This design was run with modified .lib files in place of the original ASAP7 PDK's. Gate delays, capacitances and power were changed (see the excerpt below), so these are not the results of the original ASAP7. The PDK's .lef, .gds and wire RC files are unchanged.

**config.mk**
```make
export PLATFORM = asap7
export DESIGN_NAME = fetch_unit
export DESIGN_NICKNAME = d
export VERILOG_FILES = /design/src/rtl/fetch_unit.sv
export SDC_FILE = /design/constraint.sdc
export NUM_CORES = 1
export LEC_CHECK = 0
export BC_NLDM_LIB_FILES = /design/modified/asap7sc7p5t_AO_RVT_FF_nldm_211120.lib /design/modified/asap7sc7p5t_INVBUF_RVT_FF_nldm_220122.lib /design/modified/asap7sc7p5t_OA_RVT_FF_nldm_211120.lib /design/modified/asap7sc7p5t_SIMPLE_RVT_FF_nldm_211120.lib /design/modified/asap7sc7p5t_SEQ_RVT_FF_nldm_220123.lib
export BUFFER_PORTS_ARGS = -buffer_cell BUFx2_ASAP7_75t_R
export CORE_AREA = 1 1 15.8 23.3
export CORNER = BC
export DETAILED_ROUTE_END_ITERATION = 6
export DIE_AREA = 0 0 16.8 24.3
export GPL_TIMING_DRIVEN = 0
export PLACE_DENSITY = 0.74
export RECOVER_POWER = 50
export SKIP_CTS_REPAIR_TIMING = 1
export SLEW_MARGIN = 20
export SYNTH_ARGS = -nofsm -noshare
export SYNTH_HDL_FRONTEND = slang
export SYNTH_SLANG_ARGS = --single-unit
```
**constraint.sdc**
```tcl
# times in ps, capacitances in fF
create_clock -name clk -period 1600 [get_ports clk]
set_input_delay 320 -clock clk [delete_from_list [all_inputs] [get_ports clk]]
set_output_delay 320 -clock clk [all_outputs]
set_load 1 [all_outputs]
```
**src/rtl/fetch_unit.sv**
```systemverilog
// Instruction fetch unit: requests one word at a time from instruction memory,
// holds it for the control unit and computes the next PC when it is consumed.
module fetch_unit #(
  parameter logic [31:0] RESET_VECTOR = 32'h0000_0000
) (
  input  logic        clk,
  input  logic        rst,
  input  logic [3:0]  pc_control,
  input  logic [25:0] jump_target,
  input  logic [31:0] jr_target,
  input  logic [15:0] branch_offset,
  input  logic        stall,
  output logic        imem_req,
  output logic [31:0] imem_addr,
  input  logic        imem_ack,
  input  logic [31:0] imem_rdata,
  output logic [31:0] instruction,
  output logic        instr_valid,
  output logic [31:0] pc,
  output logic [31:0] pc_plus4,
  output logic [31:0] instr_count
);

  typedef enum logic [1:0] {
    IDLE = 2'd0,
    REQ  = 2'd1,
    HOLD = 2'd2
  } state_t;

  state_t      state_q, state_d;
  logic [31:0] pc_q, pc_d;
  logic [31:0] instr_q, instr_d;
  logic        valid_q, valid_d;
  logic [31:0] count_q, count_d;
  logic [31:0] next_pc;
  logic [31:0] branch_disp;
  logic        unused_jr_low;

  // Register-jump targets are forced word-aligned, so the low bits never matter.
  assign unused_jr_low = ^jr_target[1:0];

  assign pc_plus4    = pc_q + 32'd4;
  assign branch_disp = {{14{branch_offset[15]}}, branch_offset, 2'b00};

  always_comb begin
    next_pc = pc_plus4;
    case (pc_control)
      4'b0001: next_pc = {pc_plus4[31:28], jump_target, 2'b00};
      4'b0010: next_pc = {jr_target[31:2], 2'b00};
      4'b0011: next_pc = pc_plus4 + branch_disp;
      default: next_pc = pc_plus4;
    endcase
  end

  always_ff @(posedge clk or negedge rst) begin
    if (!rst) begin
      state_q <= IDLE;
      pc_q    <= RESET_VECTOR;
      instr_q <= 32'h0000_0000;
      valid_q <= 1'b0;
      count_q <= 32'h0000_0000;
    end else begin
      state_q <= state_d;
      pc_q    <= pc_d;
      instr_q <= instr_d;
      valid_q <= valid_d;
      count_q <= count_d;
    end
  end

  // pc_control is only looked at on the edge that consumes the held instruction.
  always_comb begin
    state_d = state_q;
    pc_d    = pc_q;
    instr_d = instr_q;
    valid_d = valid_q;
    count_d = count_q;
    case (state_q)
      IDLE: state_d = REQ;
      REQ: begin
        if (imem_ack) begin
          instr_d = imem_rdata;
          valid_d = 1'b1;
          state_d = HOLD;
        end
      end
      HOLD: begin
        if (!stall) begin
          pc_d    = next_pc;
          valid_d = 1'b0;
          count_d = count_q + 32'd1;
          state_d = REQ;
        end
      end
      default: state_d = IDLE;
    endcase
  end

  assign imem_req    = (state_q == REQ);
  assign imem_addr   = pc_q;
  assign instruction = instr_q;
  assign instr_valid = valid_q;
  assign pc          = pc_q;
  assign instr_count = count_q;

endmodule
```
**asap7_excerpts/config.mk**
```make
# Excerpt of asap7/config.mk
# The design's config.mk overrides what is set with ?=.
export DONT_USE_CELLS          = *x1p*_ASAP7* *xp*_ASAP7*
export DONT_USE_CELLS          += SDF* ICG*
export IO_PLACER_H             ?= M4
export IO_PLACER_V             ?= M5
export MIN_ROUTING_LAYER       ?= M2
export MIN_CLK_ROUTING_LAYER   ?= M4
export MAX_ROUTING_LAYER       ?= M7
```
**asap7_excerpts/tech.lef**
```lef
# Excerpt of asap7/lef/asap7_tech_1x_201209.lef
LAYER M1
  TYPE ROUTING ;
  DIRECTION VERTICAL ;
  PITCH 0.036 ;
  WIDTH 0.018 ;
END M1
LAYER M2
  TYPE ROUTING ;
  DIRECTION HORIZONTAL ;
  WIDTH 0.018 ;
  PITCH 0.045 0.036 ;
END M2
LAYER M3
  TYPE ROUTING ;
  DIRECTION VERTICAL ;
  PITCH 0.036 ;
  WIDTH 0.018 ;
END M3
LAYER M4
  TYPE ROUTING ;
  DIRECTION HORIZONTAL ;
  PITCH 0.048 ;
  WIDTH 0.024 ;
END M4
LAYER M5
  TYPE ROUTING ;
  DIRECTION VERTICAL ;
  PITCH 0.048 ;
  WIDTH 0.024 ;
END M5
LAYER M6
  TYPE ROUTING ;
  DIRECTION HORIZONTAL ;
  PITCH 0.064 ;
  WIDTH 0.032 ;
END M6
LAYER M7
  TYPE ROUTING ;
  DIRECTION VERTICAL ;
  PITCH 0.064 ;
  WIDTH 0.032 ;
  TYPE ROUTING ;
  DIRECTION VERTICAL ;
END M7
# Excerpt of asap7/lef/asap7sc7p5t_28_R_1x_220121a.lef
SITE asap7sc7p5t
  CLASS CORE ;
  SIZE 0.054 BY 0.270 ;
END asap7sc7p5t
```
**asap7_excerpts/setRC.tcl**
```tcl
# Excerpt of asap7/setRC.tcl
# Resistance in kohm and capacitance in fF, per um of wire. Final timing uses extracted values instead.
set_layer_rc -layer M2 -resistance 4.62311E-02 -capacitance 1.84542E-01
set_layer_rc -layer M3 -resistance 3.63251E-02 -capacitance 1.53955E-01
set_layer_rc -layer M4 -resistance 2.03083E-02 -capacitance 1.89434E-01
set_layer_rc -layer M5 -resistance 1.93005E-02 -capacitance 1.71593E-01
set_layer_rc -layer M6 -resistance 1.18619E-02 -capacitance 1.76146E-01
set_layer_rc -layer M7 -resistance 1.25311E-02 -capacitance 1.47030E-01
set_wire_rc -signal -resistance 3.23151E-02 -capacitance 1.73323E-01
set_wire_rc -clock -resistance 5.13971E-02 -capacitance 1.44549E-01
```
**asap7_excerpts/modified/cells.lib**
```liberty
/* Modified .lib (not the original ASAP7 values) */
/* Excerpt of the modified library that the flow read. Cells: for some kinds of gate, the type with
   the most total area after synthesis. It also covers part of the worst setup path after synthesis.
   Some of that path's arcs have their delay table, with only the index points near the path's slews
   and loads. Of an arc's conditions, only those that set its delay on the path are kept. Further
   tables are examples, with their first few index points only. Units and nominal conditions, the
   same in each file, are given once. Everything else is left out. */
/* /design/modified/asap7sc7p5t_AO_RVT_FF_nldm_211120.lib (modified) */
library (asap7sc7p5t_AO_RVT_FF_nldm_211120) {
  delay_model : table_lookup;
  capacitive_load_unit (1,ff);
  leakage_power_unit : "1pW";
  time_unit : "1ps";
  voltage_unit : "1V";
  nom_voltage : 0.77;
  lu_table_template (delay_template_7x7_x1) {
    variable_1 : input_net_transition;
    variable_2 : total_output_net_capacitance;
  }
  cell (AO211x2_ASAP7_75t_R) {
    area : 0.23328;
    pin (Y) {
      direction : output;
      function : "(A1 * A2) + (B) + (C)";
      timing () {
        related_pin : "A1";
        timing_sense : positive_unate;
        timing_type : combinational;
        cell_rise (delay_template_7x7_x1) {
          index_1 ("10, 20");
          index_2 ("1.44, 2.88");
          values ( \
            "36.4441, 40.9671", \
            "41.3881, 45.8608" \
          );
        }
      }
    }
    pin (A1) {
      direction : input;
      capacitance : 0.679347;
      rise_capacitance : 0.668759;
      fall_capacitance : 0.679347;
    }
    pin (A2) {
      direction : input;
      capacitance : 0.643745;
      rise_capacitance : 0.637631;
      fall_capacitance : 0.643745;
    }
    pin (B) {
      direction : input;
      capacitance : 0.614573;
      rise_capacitance : 0.604158;
      fall_capacitance : 0.614573;
    }
    pin (C) {
      direction : input;
      capacitance : 0.641964;
      rise_capacitance : 0.641964;
      fall_capacitance : 0.640598;
    }
  }
  cell (AO21x1_ASAP7_75t_R) {
    area : 0.08748;
    leakage_power () {
      value : 32.806;
    }
    pin (Y) {
      direction : output;
      function : "(A1 * A2) + (B)";
    }
    pin (A1) {
      direction : input;
      capacitance : 0.421605;
      rise_capacitance : 0.421605;
      fall_capacitance : 0.415886;
    }
    pin (A2) {
      direction : input;
      capacitance : 0.431238;
      rise_capacitance : 0.431238;
      fall_capacitance : 0.431121;
    }
    pin (B) {
      direction : input;
      capacitance : 0.431435;
      rise_capacitance : 0.426236;
      fall_capacitance : 0.431435;
    }
  }
}
/* /design/modified/asap7sc7p5t_INVBUF_RVT_FF_nldm_220122.lib (modified) */
library (asap7sc7p5t_INVBUF_RVT_FF_nldm_211120) {
  lu_table_template (delay_template_7x7_x1) {
    variable_1 : input_net_transition;
    variable_2 : total_output_net_capacitance;
  }
  power_lut_template (power_template_7x7_x1) {
    variable_1 : input_transition_time;
    variable_2 : total_output_net_capacitance;
  }
  cell (BUFx2_ASAP7_75t_R) {
    area : 0.0729;
    leakage_power () {
      value : 37.4008;
    }
    pin (Y) {
      direction : output;
      function : "A";
      timing () {
        related_pin : "A";
        timing_sense : positive_unate;
        timing_type : combinational;
        cell_rise (delay_template_7x7_x1) {
          index_1 ("10, 20, 40");
          index_2 ("1.44, 2.88");
          values ( \
            "18.5437, 21.5197", \
            "22.0689, 25.0263", \
            "26.8548, 29.9074" \
          );
        }
      }
      internal_power () {
        related_pin : "A";
        rise_power (power_template_7x7_x1) {
          index_1 ("5, 10");
          index_2 ("1.44, 2.88, 5.76");
          values ( \
            "0.274875, 0.287419, 0.300732", \
            "0.266647, 0.27757, 0.290244" \
          );
        }
      }
    }
    pin (A) {
      direction : input;
      capacitance : 0.507797;
      rise_capacitance : 0.507797;
      fall_capacitance : 0.507501;
    }
  }
  cell (INVx1_ASAP7_75t_R) {
    area : 0.04374;
    leakage_power () {
      value : 12.068;
    }
    pin (Y) {
      direction : output;
      function : "!A";
      timing () {
        related_pin : "A";
        timing_sense : negative_unate;
        timing_type : combinational;
        cell_rise (delay_template_7x7_x1) {
          index_1 ("20, 40");
          index_2 ("0.72, 1.44, 2.88");
          values ( \
            "9.29438, 12.3634, 17.1995", \
            "12.3934, 16.4632, 22.9415" \
          );
        }
      }
    }
    pin (A) {
      direction : input;
      capacitance : 0.526461;
      rise_capacitance : 0.526432;
      fall_capacitance : 0.526461;
    }
  }
}
/* /design/modified/asap7sc7p5t_OA_RVT_FF_nldm_211120.lib (modified) */
library (asap7sc7p5t_OA_RVT_FF_nldm_211120) {
  lu_table_template (delay_template_7x7_x1) {
    variable_1 : input_net_transition;
    variable_2 : total_output_net_capacitance;
  }
  cell (OA211x2_ASAP7_75t_R) {
    area : 0.11664;
    pin (Y) {
      direction : output;
      function : "(A1 * B * C) + (A2 * B * C)";
      timing () {
        related_pin : "A2";
        timing_sense : positive_unate;
        timing_type : combinational;
        cell_rise (delay_template_7x7_x1) {
          index_1 ("10, 20");
          index_2 ("1.44, 2.88");
          values ( \
            "34.3931, 39.285", \
            "39.2365, 44.0953" \
          );
        }
      }
    }
    pin (A1) {
      direction : input;
      capacitance : 0.35717;
      rise_capacitance : 0.354182;
      fall_capacitance : 0.35717;
    }
    pin (A2) {
      direction : input;
      capacitance : 0.376477;
      rise_capacitance : 0.376244;
      fall_capacitance : 0.376477;
    }
    pin (B) {
      direction : input;
      capacitance : 0.288431;
      rise_capacitance : 0.288431;
      fall_capacitance : 0.283992;
    }
    pin (C) {
      direction : input;
      capacitance : 0.295192;
      rise_capacitance : 0.295192;
      fall_capacitance : 0.289834;
    }
  }
  cell (OA21x2_ASAP7_75t_R) {
    area : 0.10206;
    leakage_power () {
      value : 87.6108;
    }
    pin (Y) {
      direction : output;
      function : "(A1 * B) + (A2 * B)";
    }
    pin (A1) {
      direction : input;
      capacitance : 0.408116;
      rise_capacitance : 0.402679;
      fall_capacitance : 0.408116;
    }
    pin (A2) {
      direction : input;
      capacitance : 0.428003;
      rise_capacitance : 0.428003;
      fall_capacitance : 0.427958;
    }
    pin (B) {
      direction : input;
      capacitance : 0.419972;
      rise_capacitance : 0.419972;
      fall_capacitance : 0.415306;
    }
  }
}
/* /design/modified/asap7sc7p5t_SIMPLE_RVT_FF_nldm_211120.lib (modified) */
library (asap7sc7p5t_SIMPLE_RVT_FF_nldm_250407) {
  lu_table_template (delay_template_7x7) {
    variable_1 : input_net_transition;
    variable_2 : total_output_net_capacitance;
  }
  power_lut_template (power_template_7x7) {
    variable_1 : input_transition_time;
    variable_2 : total_output_net_capacitance;
  }
  cell (AND3x1_ASAP7_75t_R) {
    area : 0.08748;
    cell_leakage_power : 27.7274;
    leakage_power () {
      value : 27.7274;
    }
    pin (Y) {
      direction : output;
      function : "(A * B * C)";
      timing () {
        related_pin : "C";
        timing_sense : positive_unate;
        timing_type : combinational;
        cell_rise (delay_template_7x7) {
          index_1 ("10, 20, 40");
          index_2 ("1.44, 2.88, 5.76");
          values ( \
            "19.9962, 24.3617, 32.1935", \
            "21.1794, 25.5566, 33.4029", \
            "22.9434, 27.395, 35.3625" \
          );
        }
      }
    }
    pin (A) {
      direction : input;
      capacitance : 0.457325;
      rise_capacitance : 0.456695;
      fall_capacitance : 0.457325;
    }
    pin (B) {
      direction : input;
      capacitance : 0.428713;
      rise_capacitance : 0.428713;
      fall_capacitance : 0.420893;
    }
    pin (C) {
      direction : input;
      capacitance : 0.451792;
      rise_capacitance : 0.451792;
      fall_capacitance : 0.443435;
    }
  }
  cell (MAJx2_ASAP7_75t_R) {
    area : 0.13122;
    cell_leakage_power : 72.8107;
    leakage_power () {
      value : 72.8107;
    }
    pin (Y) {
      direction : output;
      function : "(A * B) + (A * C) + (B * C)";
      timing () {
        related_pin : "B";
        timing_sense : positive_unate;
        timing_type : combinational;
        when : "(!A * C)";
        cell_rise (delay_template_7x7) {
          index_1 ("10, 20");
          index_2 ("1.44, 2.88");
          values ( \
            "25.3052, 28.6153", \
            "28.9336, 32.2209" \
          );
        }
      }
    }
    pin (A) {
      direction : input;
      capacitance : 0.481865;
      rise_capacitance : 0.481865;
      fall_capacitance : 0.481642;
    }
    pin (B) {
      direction : input;
      capacitance : 0.913011;
      rise_capacitance : 0.904944;
      fall_capacitance : 0.913011;
    }
    pin (C) {
      direction : input;
      capacitance : 0.786254;
      rise_capacitance : 0.784392;
      fall_capacitance : 0.786254;
    }
  }
  cell (NAND2x1_ASAP7_75t_R) {
    area : 0.08748;
    cell_leakage_power : 46.7346;
    leakage_power () {
      value : 46.7346;
    }
    pin (Y) {
      direction : output;
      function : "(!A) + (!B)";
      timing () {
        related_pin : "A";
        timing_sense : negative_unate;
        timing_type : combinational;
        cell_rise (delay_template_7x7) {
          index_1 ("5, 10");
          index_2 ("0.72, 1.44, 2.88");
          values ( \
            "11.7875, 14.8309, 20.7469", \
            "14.2788, 17.3405, 23.2967" \
          );
        }
      }
    }
    pin (A) {
      direction : input;
      capacitance : 0.960292;
      rise_capacitance : 0.960292;
      fall_capacitance : 0.930326;
    }
    pin (B) {
      direction : input;
      capacitance : 0.961689;
      rise_capacitance : 0.960257;
      fall_capacitance : 0.961689;
    }
  }
  cell (NOR2x1_ASAP7_75t_R) {
    area : 0.08748;
    cell_leakage_power : 16.973;
    leakage_power () {
      value : 16.973;
    }
    pin (Y) {
      direction : output;
      function : "(!A * !B)";
      timing () {
        related_pin : "A";
        timing_sense : negative_unate;
        timing_type : combinational;
        cell_rise (delay_template_7x7) {
          index_1 ("5, 10, 20");
          index_2 ("0.72, 1.44, 2.88");
          values ( \
            "6.31528, 8.07355, 11.5125", \
            "7.44964, 9.26403, 12.7202", \
            "8.91106, 11.0743, 14.9147" \
          );
        }
      }
    }
    pin (A) {
      direction : input;
      capacitance : 0.926024;
      rise_capacitance : 0.894838;
      fall_capacitance : 0.926024;
    }
    pin (B) {
      direction : input;
      capacitance : 0.938561;
      rise_capacitance : 0.938561;
      fall_capacitance : 0.936895;
    }
  }
  cell (OR3x1_ASAP7_75t_R) {
    area : 0.08748;
    cell_leakage_power : 48.7805;
    leakage_power () {
      value : 48.7805;
    }
    pin (Y) {
      direction : output;
      function : "(A) + (B) + (C)";
      timing () {
        related_pin : "A";
        timing_sense : positive_unate;
        timing_type : combinational;
        cell_rise (delay_template_7x7) {
          index_1 ("5, 10");
          index_2 ("0.72, 1.44");
          values ( \
            "9.58611, 11.5835", \
            "10.9365, 12.9364" \
          );
        }
      }
    }
    pin (A) {
      direction : input;
      capacitance : 0.509882;
      rise_capacitance : 0.509882;
      fall_capacitance : 0.508924;
    }
    pin (B) {
      direction : input;
      capacitance : 0.478286;
      rise_capacitance : 0.469139;
      fall_capacitance : 0.478286;
    }
    pin (C) {
      direction : input;
      capacitance : 0.504089;
      rise_capacitance : 0.493867;
      fall_capacitance : 0.504089;
    }
  }
  cell (TIEHIx1_ASAP7_75t_R) {
    area : 0.04374;
    cell_leakage_power : 0.527556;
    leakage_power () {
      value : 0.527556;
    }
    pin (H) {
      direction : output;
      function : "1";
    }
  }
  cell (XNOR2x2_ASAP7_75t_R) {
    area : 0.16038;
    cell_leakage_power : 55.5714;
    leakage_power () {
      value : 55.5714;
    }
    pin (Y) {
      direction : output;
      function : "(A * B) + (!A * !B)";
      internal_power () {
        related_pin : "B";
        rise_power (power_template_7x7) {
          index_1 ("5, 10");
          index_2 ("1.44, 2.88, 5.76");
          values ( \
            "2.05002, 2.08237, 2.10982", \
            "2.03043, 2.06085, 2.08998" \
          );
        }
      }
    }
    pin (A) {
      direction : input;
      capacitance : 0.746746;
      rise_capacitance : 0.742323;
      fall_capacitance : 0.746746;
    }
    pin (B) {
      direction : input;
      capacitance : 0.699895;
      rise_capacitance : 0.699895;
      fall_capacitance : 0.63357;
    }
  }
  cell (XOR2x2_ASAP7_75t_R) {
    area : 0.16038;
    pin (Y) {
      direction : output;
      function : "(A * !B) + (!A * B)";
      timing () {
        related_pin : "B";
        timing_sense : non_unate;
        timing_type : combinational;
        cell_rise (delay_template_7x7) {
          index_1 ("10, 20");
          index_2 ("1.44, 2.88");
          values ( \
            "28.6931, 31.6601", \
            "32.0381, 35.0025" \
          );
        }
      }
    }
    pin (A) {
      direction : input;
      capacitance : 0.68712;
      rise_capacitance : 0.633916;
      fall_capacitance : 0.68712;
    }
    pin (B) {
      direction : input;
      capacitance : 0.746401;
      rise_capacitance : 0.746401;
      fall_capacitance : 0.741888;
    }
  }
}
/* /design/modified/asap7sc7p5t_SEQ_RVT_FF_nldm_220123.lib (modified) */
library (asap7sc7p5t_SEQ_RVT_FF_nldm_220123) {
  lu_table_template (delay_template_7x7) {
    variable_1 : input_net_transition;
    variable_2 : total_output_net_capacitance;
  }
  power_lut_template (passive_power_template_7x1) {
    variable_1 : input_transition_time;
  }
  cell (DFFASRHQNx1_ASAP7_75t_R) {
    area : 0.37908;
    leakage_power () {
      value : 74.3617;
    }
    pin (QN) {
      direction : output;
      function : "IQN";
      timing () {
        related_pin : "CLK";
        timing_sense : non_unate;
        timing_type : rising_edge;
        cell_rise (delay_template_7x7) {
          index_1 ("5, 10, 20");
          index_2 ("0.72, 1.44");
          values ( \
            "57.6325, 63.1422", \
            "59.996, 65.5216", \
            "64.2202, 69.7464" \
          );
        }
      }
    }
    pin (CLK) {
      direction : input;
      capacitance : 0.472963;
      rise_capacitance : 0.472963;
      fall_capacitance : 0.472781;
      internal_power () {
        when : "(!D * !RESETN * !SETN * !QN)";
        rise_power (passive_power_template_7x1) {
          index_1 ("5, 10, 20");
          values ( \
            "0.52182, 0.51427, 0.506956" \
          );
        }
      }
    }
    pin (D) {
      direction : input;
      capacitance : 0.586023;
      rise_capacitance : 0.586023;
      fall_capacitance : 0.58328;
    }
    pin (RESETN) {
      direction : input;
      capacitance : 0.754734;
      rise_capacitance : 0.754734;
      fall_capacitance : 0.752285;
    }
    pin (SETN) {
      direction : input;
      capacitance : 1.09459;
      rise_capacitance : 1.09238;
      fall_capacitance : 1.09459;
    }
    ff (IQN,IQNN) {
      clear : "!SETN";
      clocked_on : "CLK";
      next_state : "!D";
      preset : "!RESETN";
    }
  }
}
```
# results with the modified .lib
# Yosys cells after proc, flatten, opt, wreduce, memory -nomap -nowiden
# Cells that the tools add are included.
# op_classes
n_eq_ne	7
muxes	7
multipliers	0
reduce_logical	6
add_sub_neg	3
magnitude_cmp	0
bitwise	1
div_mod_pow	0
shifts	0
# ops
op	n
$pmux 32 s3	1
$add 32x1->32 const B	1
$add 32x3->32 const B	1
$add 32x32->32	1
$eq 4x2->1 const B	2
$pmux 2 s3	1
$reduce_and 2->1	3
$eq 4x1->1 const B	1
$mux 2	2
$reduce_and 3->1	1
$eq 2x1->1 const B	1
$eq 2x2->1 const B	1
$logic_not 2->1	1
$mux 1	2
$ne 2x1->1 const B	1
$ne 2x2->1 const B	1
$pmux 1 s2	1
$reduce_bool 2->1	1
$not 1->1	1
# totals
mem_count	0
reg_bits	99
word_cells	29
rom_bits	0
out_inout_bits	162
mem_bits_rw	0
latch_bits	0
in_bits	114

# Longest topological paths before layout
# depth
ltp_word	3
depth_mapped	16
ltp_nobuf	14

# Least setup slack after synthesis
# Ideal clock, no wire load.
# synth_path
path_type	input to register
from	input port branch_offset[1]
to	register pc_q[23], in the netlist imem_addr[23]
stages	15
t_arrival_ps	721.8
t_required_ps	1577.2
setup_slack_ps	855.4
path_cell_list	OA21x2 -> OA211x2 -> BUFx2 -> FAx1 -> INVx1 -> MAJx2 -> OA31x2 -> AO211x2 -> AND3x1 -> AO31x2 -> AO22x2 -> XOR2x2 -> AO221x1 -> OA211x2 -> BUFx3
# synth_via
elab_chain_len	2
# synth_lines
element	line_no	source
from (decl)	11	input logic [15:0] branch_offset,
$add 32x32->32	50	4'b0011: next_pc = pc_plus4 + branch_disp;
$pmux 32 s3	47	case (pc_control)
to (signal assigned)	64	pc_q <= pc_d;
to (decl)	31	logic [31:0] pc_q, pc_d;
# No other way between the ends.
# A chain may end at the register's enable or synchronous reset.

# Final worst setup path
# layout_path
from	input port branch_offset[0]
to	register pc_q[23], in the netlist imem_addr[23]
# Same word-level chain as after synthesis.

# Cells and area after synthesis, for the excerpt's cell types
# synth_cells_by_type
lib_cell	n	area_um2
DFFASRHQNx1	97	36.771
XNOR2x2	93	14.915
BUFx2	139	10.133
AO21x1	98	8.573
INVx1	129	5.642
NOR2x1	58	5.074
OR3x1	54	4.724
OA21x2	40	4.082
AND3x1	37	3.237
OA211x2	25	2.916
NAND2x1	30	2.624
XOR2x2	8	1.283
AO211x2	3	0.700
MAJx2	4	0.525
TIEHIx1	1	0.044
types not in the excerpt (27)	226	27.775
all cells	1042	129.018

# Worst setup path after synthesis, arc by arc
# Ideal clock, no wire load.
# synth_launch
path_type	input to register
input_arrival_ps	320.0
# synth_arcs
lib_cell	arc	edges	input_slew_ps	fanout	output_load_fF	arc_delay_ps	out_arrival_ps
OA21x2	B -> Y	rise -> rise	0.0	2	0.75	24.1	344.1
OA211x2	A2 -> Y	rise -> rise	13.0	1	0.51	32.7	376.8
BUFx2	A -> Y	rise -> rise	13.2	1	1.20	19.2	395.9
FAx1	CI -> CON	rise -> fall	9.1	2	1.27	18.6	414.5
INVx1	A -> Y	fall -> rise	29.7	1	0.90	11.7	426.2
MAJx2	B -> Y	rise -> rise	14.0	3	2.31	28.7	455.0
OA31x2	A3 -> Y	rise -> rise	15.0	2	1.09	34.9	489.9
AO211x2	A1 -> Y	rise -> rise	15.0	1	0.45	35.8	525.7
AND3x1	C -> Y	rise -> rise	11.1	5	3.09	25.1	550.7
AO31x2	A2 -> Y	rise -> rise	22.2	3	1.45	31.5	582.3
AO22x2	A1 -> Y	rise -> rise	16.3	2	1.18	30.5	612.8
XOR2x2	B -> Y	rise -> rise	14.2	1	0.33	27.8	640.6
AO221x1	A2 -> Y	rise -> rise	6.6	1	0.30	30.8	671.4
OA211x2	C -> Y	rise -> rise	12.2	1	0.61	33.5	704.9
BUFx3	A -> Y	rise -> rise	13.6	1	0.59	16.9	721.8
# synth_path_end
t_arrival_ps	721.8
t_required_ps	1577.2
setup_slack_ps	855.4

# results with the modified .lib
==> reports/results.tsv <==
metric	value	unit
hpwl	3040	µm
worstPathMaxFanout	5	
syn_avg_cell_area	0.124	µm²
rsz0062_at_grt	false	
critPathRequiredTime	1639	ps
p_leak	40.9	nW
hold_path_class	reg2reg	
p_seq_frac	0.271	
port_buffers	265	
synthCells	1042	
crit_family	compound AO/OA/AOI/OAI gates	
wl	3720	µm
dieArea	408	µm²
synth_flop_cell	DFFASRHQNx1	
core-area	326	µm²
path_cells	BUFx2, OA21x2, OA211x2, BUFx2, FAx1, INVx1, MAJx2, OA31x2, AO211x2, AND3x1, AO31x2, AO22x2, XOR2x2, AO221x1, OA211x2, BUFx3	
ys_async_sr_fraction	1.00	
grt_max_degree	36	
end_kind	flop	
die_y	24.3	µm
finalSetupViolCount	0	
internal_power	0.612	mW
crit_slowest_cell	OA31x2	
area_growth	25.3	%
nNetsFinal	1536	
finalCritPeriodShare	0.466	
multi_input_area	75.8	µm²
final_antenna_net_count	0	
drc_errors	0	
grt_pass1_vias	10300	
cts_tree	done	
setup-tns-final	0	ps
n_fill_cell	1720	
p_switching	0.260	mW
max_freq	1340	MHz
synth_comb_area_leader	compound AO/OA/AOI/OAI gates	
outcome	finished, final reports clean	
start_kind	input port	
slew_headroom	0.496	
m2Wirelength	1170	µm
min_period	745	ps
num_antenna_cells	0	
path_buf_inv	4	
die-width	16.8	µm
max_stage_delay	40	ps
htree_levels	3	
synth_cell_types	42	
netlist_area	129	µm²
synth.area.top_cells	DFFASRHQNx1 (29%), XNOR2x2 (12%), BUFx2 (7.9%)	
synth_compound_gate_area_share	0.242	
maxCapViolations	0	
critPathArrivalTime	784	ps
seq_area_frac_synth	0.285	
synth_top_area_frac	0.285	
clk_latency	58	ps
tightest_slew	161	ps
yosysWarnings	1	
pwr-share-comb	0.629	
m4_length	482	µm
dp.cells	1574	
vias_per_cell	6.83	
cts.clk_slew.worst_paths	19	ps
seq_area	36.8	µm²
drive_gt1_frac	0.478	
synth_top_area_cell	DFFASRHQNx1	
vias	10900	
fp-row-count	82	
grt_overflow	0	
finClkSkew	4.58	ps
powerDensity	5400	mW/mm²
synthAdderAreaFrac	0.00565	
ios	276	
m3WireLength	1930	µm
cts.root.buffer_cell	BUFx8	
drtPass1Iterations	4	
wire_per_inst	2.34	µm
ys_ff_latch	97	
hold_viol	0	
holdWs	72.6	ps
synth_xor_area_frac	0.126	
drt-initial-drc-count	212	
grt_pass1_wl	5580	µm
clkSinkCount	97	
instances_no_fill	1590	
final_util	0.495	
start_util	0.395	
cts-buffers-inserted	9	
gp_congestion	0.599	
yosys.area_share.simple	0.214	
critPathKind	in2reg	
peakVddDrop	1.89	mV
grt.total_usage	0.109	
swShare	0.298	
clock_path_buffers	2	
clkPwrFrac	0.100	
finalMaxSlewViolations	0	
registers in the layout, indices dropped and copies added (netlist names):
register and cells:
instr_count 32, instruction 32, imem_addr 30, state_q 2, instr_valid 1
power groups by stage:
stage | registers (mW) | clock network [mW] | logic, mW
6_report | 0.237 | 0.0871 | 0.548
5_1_grt | 0.239 | 0.0915 | 0.569
4_1_cts | 0.237 | 0.0885 | 0.550
3_5_place_dp | 0.241 | 0 | 0.548
3_3_place_gp | 0.241 | 0 | 0.545
2_1_floorplan | 0.236 | 0 | 0.418
area by class of cell:
| class | instances | share of cell area |
|---|---|---|
| multi-input combinational | 669 | 0.469 |
| clock inverter | 6 | 0.0121 |
| tap | 164 | 0.0296 |
| clock buffer | 10 | 0.0124 |
| inverter | 129 | 0.0349 |
| tie | 103 | 0.0279 |
| buffer | 145 | 0.0663 |
| timing repair buffer | 267 | 0.120 |
| sequential | 97 | 0.227 |
stage by stage:
step / setup slack [ps] / power (mW) / area, µm²
2_1_floorplan: 855 / 0.655 / 133
3_3_place_gp: 799 / 0.786 / 158
3_5_place_dp: 797 / 0.789 / 158
4_1_cts: 860 / 0.875 / 162
5_1_grt: 850 / 0.900 / 162
6_report: 855 / 0.872 / 162
final timing paths:
| kind | depth (start not counted) | slack [ps] | start | endpoint |
|---|---|---|---|---|
| min in group asynchronous | 1 | 267 | rst | instr_count[11] |
| max | 16 | 855 | branch_offset[0] | imem_addr[23] |
| max in group asynchronous | 3 | 1117 | rst | instruction[15] |
| min reg2reg | 2 | 73 | state_q[0] | state_q[1] |
| max reg2reg | 16 | 992 | imem_addr[2] | imem_addr[23] |
| min | 2 | 73 | state_q[0] | state_q[1] |
cell usage after synthesis, drive strengths merged (2+ instances only):
library cell,n
BUF,145
INV,129
AO21,98
DFFASRHQN,97
XNOR2,93
NOR2,58
OR3,54
OA21,40
AND3,37
OR2,31
NAND2,30
AND2,29
OR4,27
OA211,25
AO221,22
OAI21,21
AO22,10
AOI21,10
NOR3,10
OR5,10
OA31,9
AO32,8
XOR2,8
AO31,5
AOI211,5
AND4,4
MAJ,4
AND5,3
AO211,3
AOI221,3
AOI22,3
NAND3,3
OA22,2
layout by cell type, fill, tap and decap left out, types with 25 or more instances in the layout:
cell type	n
BUFx2	406
INVx1	129
AO21x1	98
DFFASRHQNx1	97
TIEHIx1	97
XNOR2x2	93
NOR2x1	58
OR3x1	54
OA21x2	40
AND3x1	37
OR2x2	31
NAND2x1	30
AND2x2	29
OR4x1	27
OA211x2	25
cells by family after synthesis:
| logic type | Yosys count |
|---|---|
| AOI/OAI and AO/OA | 267 |
| xor gates and xnor gates | 101 |
| adders and majority gates | 5 |
| buffers and inverters | 274 |
| DFF | 97 |
| other | 2 |
| and+or+nand+nor | 296 |
layer usage:
metal,up-vias,GRT usage,share of wire
M5,2,0.0285,0.035
M2,5817,0.210,0.32
M6,0,0,0.00054
M3,808,0.241,0.52
M1,4119,-,-
M7,-,0,0
M4,118,0.0456,0.13
worst min-delay path, cell delays in order (launching register included):
cell and delay, ps:
DFFASRHQNx1 67, AND3x1 15, OR2x2 14
Power figures use the tool's default switching activity.
